File: src/rtl/hex_tx_writer.sv
// Streams a snapshot of NWORDS 32-bit words to a byte-wide UART as uppercase ASCII hex lines.
// Optional macro HEX_TX_CRLF_EN terminates each word with CR LF instead of LF alone.
module hex_tx_writer #(
    parameter int unsigned NWORDS = 4
) (
    input  logic                   hz100,
    input  logic                   reset,
    input  logic                   start,
    input  logic [32*NWORDS-1:0]   words,
    input  logic                   txready,
    output logic [7:0]             txdata,
    output logic                   txclk,
    output logic                   busy,
    output logic                   done
);

`ifdef HEX_TX_CRLF_EN
    localparam int unsigned BPW = 10;
`else
    localparam int unsigned BPW = 9;
`endif
    localparam int unsigned BYTES = BPW * NWORDS;
    localparam int unsigned BI_W  = $clog2(10 * NWORDS);
    localparam int unsigned WI_W  = (NWORDS > 1) ? $clog2(NWORDS) : 1;
    localparam int unsigned CI_W  = 4;

    typedef enum logic [1:0] {
        IDLE   = 2'd0,
        SEND   = 2'd1,
        STROBE = 2'd2
    } state_t;

    state_t                   state_q, state_d;
    logic [NWORDS-1:0][31:0]  snap_q, snap_d;
    logic [BI_W-1:0]          byte_idx_q, byte_idx_d;
    logic [WI_W-1:0]          word_idx_q, word_idx_d;
    logic [CI_W-1:0]          char_idx_q, char_idx_d;
    logic [7:0]               txdata_q, txdata_d;
    logic                     txclk_q, txclk_d;
    logic                     busy_q, busy_d;
    logic                     done_q, done_d;

    logic [7:0][3:0]          cur_word;
    logic [2:0]               nib_sel;
    logic [3:0]               nib;
    logic [7:0]               cur_byte;
    logic                     last_byte;

    // Current character: hex digit (MS nibble first) or line terminator.
    always_comb begin
        cur_word = snap_q[word_idx_q];
        nib_sel  = 3'(~char_idx_q[2:0]);
        nib      = cur_word[nib_sel];
        if (char_idx_q < CI_W'(8)) begin
            cur_byte = (nib < 4'd10) ? (8'h30 + 8'(nib)) : (8'h37 + 8'(nib));
        end
`ifdef HEX_TX_CRLF_EN
        else if (char_idx_q == CI_W'(8)) begin
            cur_byte = 8'h0D;
        end
`endif
        else begin
            cur_byte = 8'h0A;
        end
        last_byte = (byte_idx_q == BI_W'(BYTES - 1));
    end

    // Next-state and output logic.
    always_comb begin
        state_d    = state_q;
        snap_d     = snap_q;
        byte_idx_d = byte_idx_q;
        word_idx_d = word_idx_q;
        char_idx_d = char_idx_q;
        txdata_d   = txdata_q;
        txclk_d    = 1'b0;
        busy_d     = busy_q;
        done_d     = 1'b0;

        case (state_q)
            IDLE: begin
                if (start) begin
                    snap_d     = words;
                    byte_idx_d = '0;
                    word_idx_d = '0;
                    char_idx_d = '0;
                    busy_d     = 1'b1;
                    state_d    = SEND;
                end
            end
            SEND: begin
                if (txready) begin
                    txdata_d = cur_byte;
                    txclk_d  = 1'b1;
                    state_d  = STROBE;
                end
            end
            STROBE: begin
                if (last_byte) begin
                    byte_idx_d = '0;
                    word_idx_d = '0;
                    char_idx_d = '0;
                    busy_d     = 1'b0;
                    done_d     = 1'b1;
                    state_d    = IDLE;
                end else begin
                    byte_idx_d = BI_W'(byte_idx_q + 1'b1);
                    if (char_idx_q == CI_W'(BPW - 1)) begin
                        char_idx_d = '0;
                        word_idx_d = WI_W'(word_idx_q + 1'b1);
                    end else begin
                        char_idx_d = CI_W'(char_idx_q + 1'b1);
                    end
                    state_d = SEND;
                end
            end
            default: begin
                state_d = IDLE;
                busy_d  = 1'b0;
            end
        endcase
    end

    always_ff @(posedge hz100) begin
        if (reset) begin
            state_q    <= IDLE;
            snap_q     <= '0;
            byte_idx_q <= '0;
            word_idx_q <= '0;
            char_idx_q <= '0;
            txdata_q   <= 8'h00;
            txclk_q    <= 1'b0;
            busy_q     <= 1'b0;
            done_q     <= 1'b0;
        end else begin
            state_q    <= state_d;
            snap_q     <= snap_d;
            byte_idx_q <= byte_idx_d;
            word_idx_q <= word_idx_d;
            char_idx_q <= char_idx_d;
            txdata_q   <= txdata_d;
            txclk_q    <= txclk_d;
            busy_q     <= busy_d;
            done_q     <= done_d;
        end
    end

    assign txdata = txdata_q;
    assign txclk  = txclk_q;
    assign busy   = busy_q;
    assign done   = done_q;

endmodule

File: config.mk
export PLATFORM = ihp-sg13g2
export DESIGN_NAME = hex_tx_writer
export DESIGN_NICKNAME = d
export VERILOG_FILES = /design/src/rtl/hex_tx_writer.sv
export SDC_FILE = /design/constraint.sdc
export NUM_CORES = 1
export LEC_CHECK = 0
export BUFFER_PORTS_ARGS = -buffer_cell sg13g2_buf_2
export CORE_UTILIZATION = 45
export DETAILED_ROUTE_END_ITERATION = 6
export GPL_TIMING_DRIVEN = 1
export PLACE_DENSITY = 0.74
export SLEW_MARGIN = 5
export SYNTH_ARGS = -nofsm -noshare
export SYNTH_HDL_FRONTEND = slang
export SYNTH_SLANG_ARGS = --single-unit
export TNS_END_PERCENT = 100
File: constraint.sdc
create_clock -name hz100 -period 3 [get_ports hz100]
set_input_delay 0.3 -clock hz100 [delete_from_list [all_inputs] [get_ports hz100]]
set_output_delay 0.3 -clock hz100 [all_outputs]
set_load 0.01 [all_outputs]
==> metrics.md <==
| Metric | Value |
|---|---|
| Max frequency | 518 MHz |
| Slew @ Worst Pin | 0.503 ns |
| Post-Synthesis Cell Area | 0.0136 sq mm |
| Die Y | 209 um |
| Total CTS buffers | 49 |
| Area of the core | 0.0296 sq mm |
| Root Buffer | buf_8 |
| Final max-slew violation count | 0 |
| Mux cell area share after synthesis | 0.0917 |
| Area occupied by multi-input gates | 0.00554 sq mm |
| Global-route wire length before repair | 45.4 mm |
| Post-synthesis sequential area ratio | 0.542 |
| Initial antenna violation count | 0 |
| Area added between synthesis and finish | 29.0% |
| DRT Pass-1 Iters | 4 |
| Largest net degree at the start of global routing | 17 |
| Maxcap violations | 0 |
| Antenna viol nets, final | 0 |
| Clock Latency Late Sink | 0.37 ns |
| Final WL | 29.8 mm |
| Worst reg2reg setup slack | 1.07 ns |
| Most used DFF post-synth | dfrbpq_1 |
| Remaining DRCs | 0 |
| Die area | 0.0437 sq mm |
| Tapcells | 0 |
| XOR/XNOR Fraction of Synth Area | 0.00851 |
| Setup TNS | 0 ns |
| Critical path endpoint category | flop |
| CP Max Fanout | 8 |
| Mapped Cells | 777 |
| Post-Syn Area per Cell | 17.6 sq um |
| Grt ovf | 0 |
| Post-DP Area | 0.0160 sq mm |
| CTS tree | built |
| # port buffers | 141 |
| Total power | 0.00557 W |
| Finished Cell Area | 0.0176 sq mm |
| Detailed placement HPWL | 24.2 mm |
| CP startpoint kind | flop |
| Setup bufs post-CTS | 0 |
| Tcrit/Tclk final | 0.643 |
| Failing checks | fanout limit |
| Via count | 6313 |
| Crit path kind | flop to flop |
| GRT Resource Usage Total | 0.0907 |
| H-tree levels | 5 |
| Vias in the first global route | 6629 |
| Library cells used by synthesis | 33 |
| CTS Buffer Depth | 3 |
| Gp weighted congestion | 0.539 |
| Tightest Hold Check Type | input port to flop |
| Main combinational cell family by area after synthesis | simple AND/OR/NAND/NOR gates |
| Required @ worst endpoint | 3.24 ns |
| Setup violations, final | 0 |
| Initial core utilization | 0.462 |
| Initial DRC count | 320 |
| Pins over their fanout limit | 1 |
| Final hold viol count | 0 |
| Share of cells above drive strength 1 | 0.169 |
| Yosys reg bits | 151 |
| Clock slew at reported path FFs | 0.03 ns |
| Static Leak | 852 nW |
| WL per Instance | 25.9 um |
| Nets | 1276 |
| Worst VDD drop | 5.71 mV |
| Compound-Gate Fraction of Synth Area | 0.115 |
| PostCTS Resize Cnt | 0 |
| FF+latch area | 0.00740 sq mm |
| Via density | 5.48 |
| RSZ-0062 raised after global routing | false |
| Clock Sinks | 151 |
| Arrival @ worst endpoint | 2.17 ns |
| Simple-gate portion of the synthesized area | 0.191 |
| Rel. slew slack | 0.799 |
| Diode count | 0 |
| Final Skew | 0.00645 ns |
| Power per cell area | 317 mW/mm^2 |
| Die span in x | 209 um |
| Ys Warns | 1 |
| Cts hold-fix bufs | 0 |
| Fin crit period | 1.93 ns |
| Io pins | 143 |
| Filler Cells Inserted | 1542 |
| Status | finished, violations left |
| Row cnt | 45 |
-- metrics by stage --
step | worst slack (ns) | cells | util | hold slack, ns
detailed placement | 1.10 | 1093 | 0.543 | 0.290
CTS | 1.09 | 1151 | 0.595 | 0.0767
finish | 1.07 | 1151 | 0.595 | 0.101
global route | 0.930 | 1151 | 0.595 | 0.0700
global placement | 1.12 | 1093 | 0.543 | 0.287
floorplan | 1.68 | 927 | - | 0.275
-- critical path, cell delays in order, from the launching register on --
cell and delay (ns):
dfrbpq_1 0.26, buf_2 0.19, buf_1 0.19, buf_1 0.25
mux4_1 0.29, a22oi_1 0.09, a22oi_1 0.13, o21ai_1 0.21
xnor2_1 0.11, o21ai_1 0.08
-- synthesized netlist by cell type, types with 5 or more instances --
library cell | instances | area share
buf_8 | 5 | 0.0086
o21ai_1 | 9 | 0.0060
mux2_1 | 6 | 0.0080
nand3_1 | 9 | 0.0060
buf_1 | 52 | 0.028
mux4_1 | 30 | 0.084
nor3_1 | 7 | 0.0047
nand2_1 | 269 | 0.14
a21oi_1 | 140 | 0.093
dfrbpq_1 | 151 | 0.54
nor2_1 | 19 | 0.010
nor2b_1 | 6 | 0.0040
nand2b_1 | 10 | 0.0066
inv_1 | 9 | 0.0036
a22oi_1 | 12 | 0.0095
-- report_power, final --
part	switching (W)	internal (W)	total (W)
logic	0.000212	0.000156	0.000367
registers	0.0000495	0.00287	0.00292
clock network	0.000693	0.00159	0.00228
total	0.000954	0.00462	0.00557
-- layout make-up --
type,instances,area share
inverters,9,0.00278
repair buffers,230,0.111
clock buffers,49,0.0855
multi-input cells,551,0.315
tie cells,152,0.0627
flip-flops and latches,151,0.420
clock inverters,9,0.00278
-- flip-flops by register name, summed over array words and instances (netlist names) --
| signal | flops |
|---|---|
| txclk | 1 |
| byte_idx_q | 6 |
| txdata | 6 |
| word_idx_q | 2 |
| snap_q | 128 |
| state_q | 2 |
| busy | 1 |
| char_idx_q | 4 |
| done | 1 |
-- routing by layer --
layer | wire length (um) | up-vias | GRT usage
Metal3 | 13400 | 84 | 0.146
Metal4 | 554 | 4 | 0
Metal2 | 15800 | 2839 | 0.226
Metal1 | - | 3386 | -
Metal5 | 52 | - | 0
-- cell families (layout without fill, tap and decap cells) --
| kind of cell | Yosys count | in the layout |
|---|---|---|
| AND/OR/NAND/NOR | 340 | 340 |
| AO/OA/AOI/OAI | 167 | 167 |
| flip-flops | 151 | 151 |
| buffers and inverters | 73 | 297 |
| multiplexers | 36 | 36 |
| XOR/XNOR | 8 | 8 |
| other | 2 | 152 |
-- cell usage in the layout, fill, tap and decap left out, drive strengths merged, types with 4 or more instances in the layout --
cell	n
a21oi	140
a22oi	12
and2	4
buf	279
dfrbpq	151
inv	18
mux2	6
mux4	30
nand2	269
nand2b	10
nand3	9
nor2	19
nor2b	6
nor3	7
o21ai	9
tiehi	151
xnor2	4
xor2	4
-- worst paths after layout --
kind | depth (start not counted) | start | end
worst min-delay path | 3 | words[70] | snap_q[70]
worst max-delay path | 9 | char_idx_q[1] | txdata[0]
worst max register to register | 9 | char_idx_q[1] | txdata[0]
worst min register to register | 2 | snap_q[112] | snap_q[112]
No activity file was read; power rests on OpenSTA's default activity.
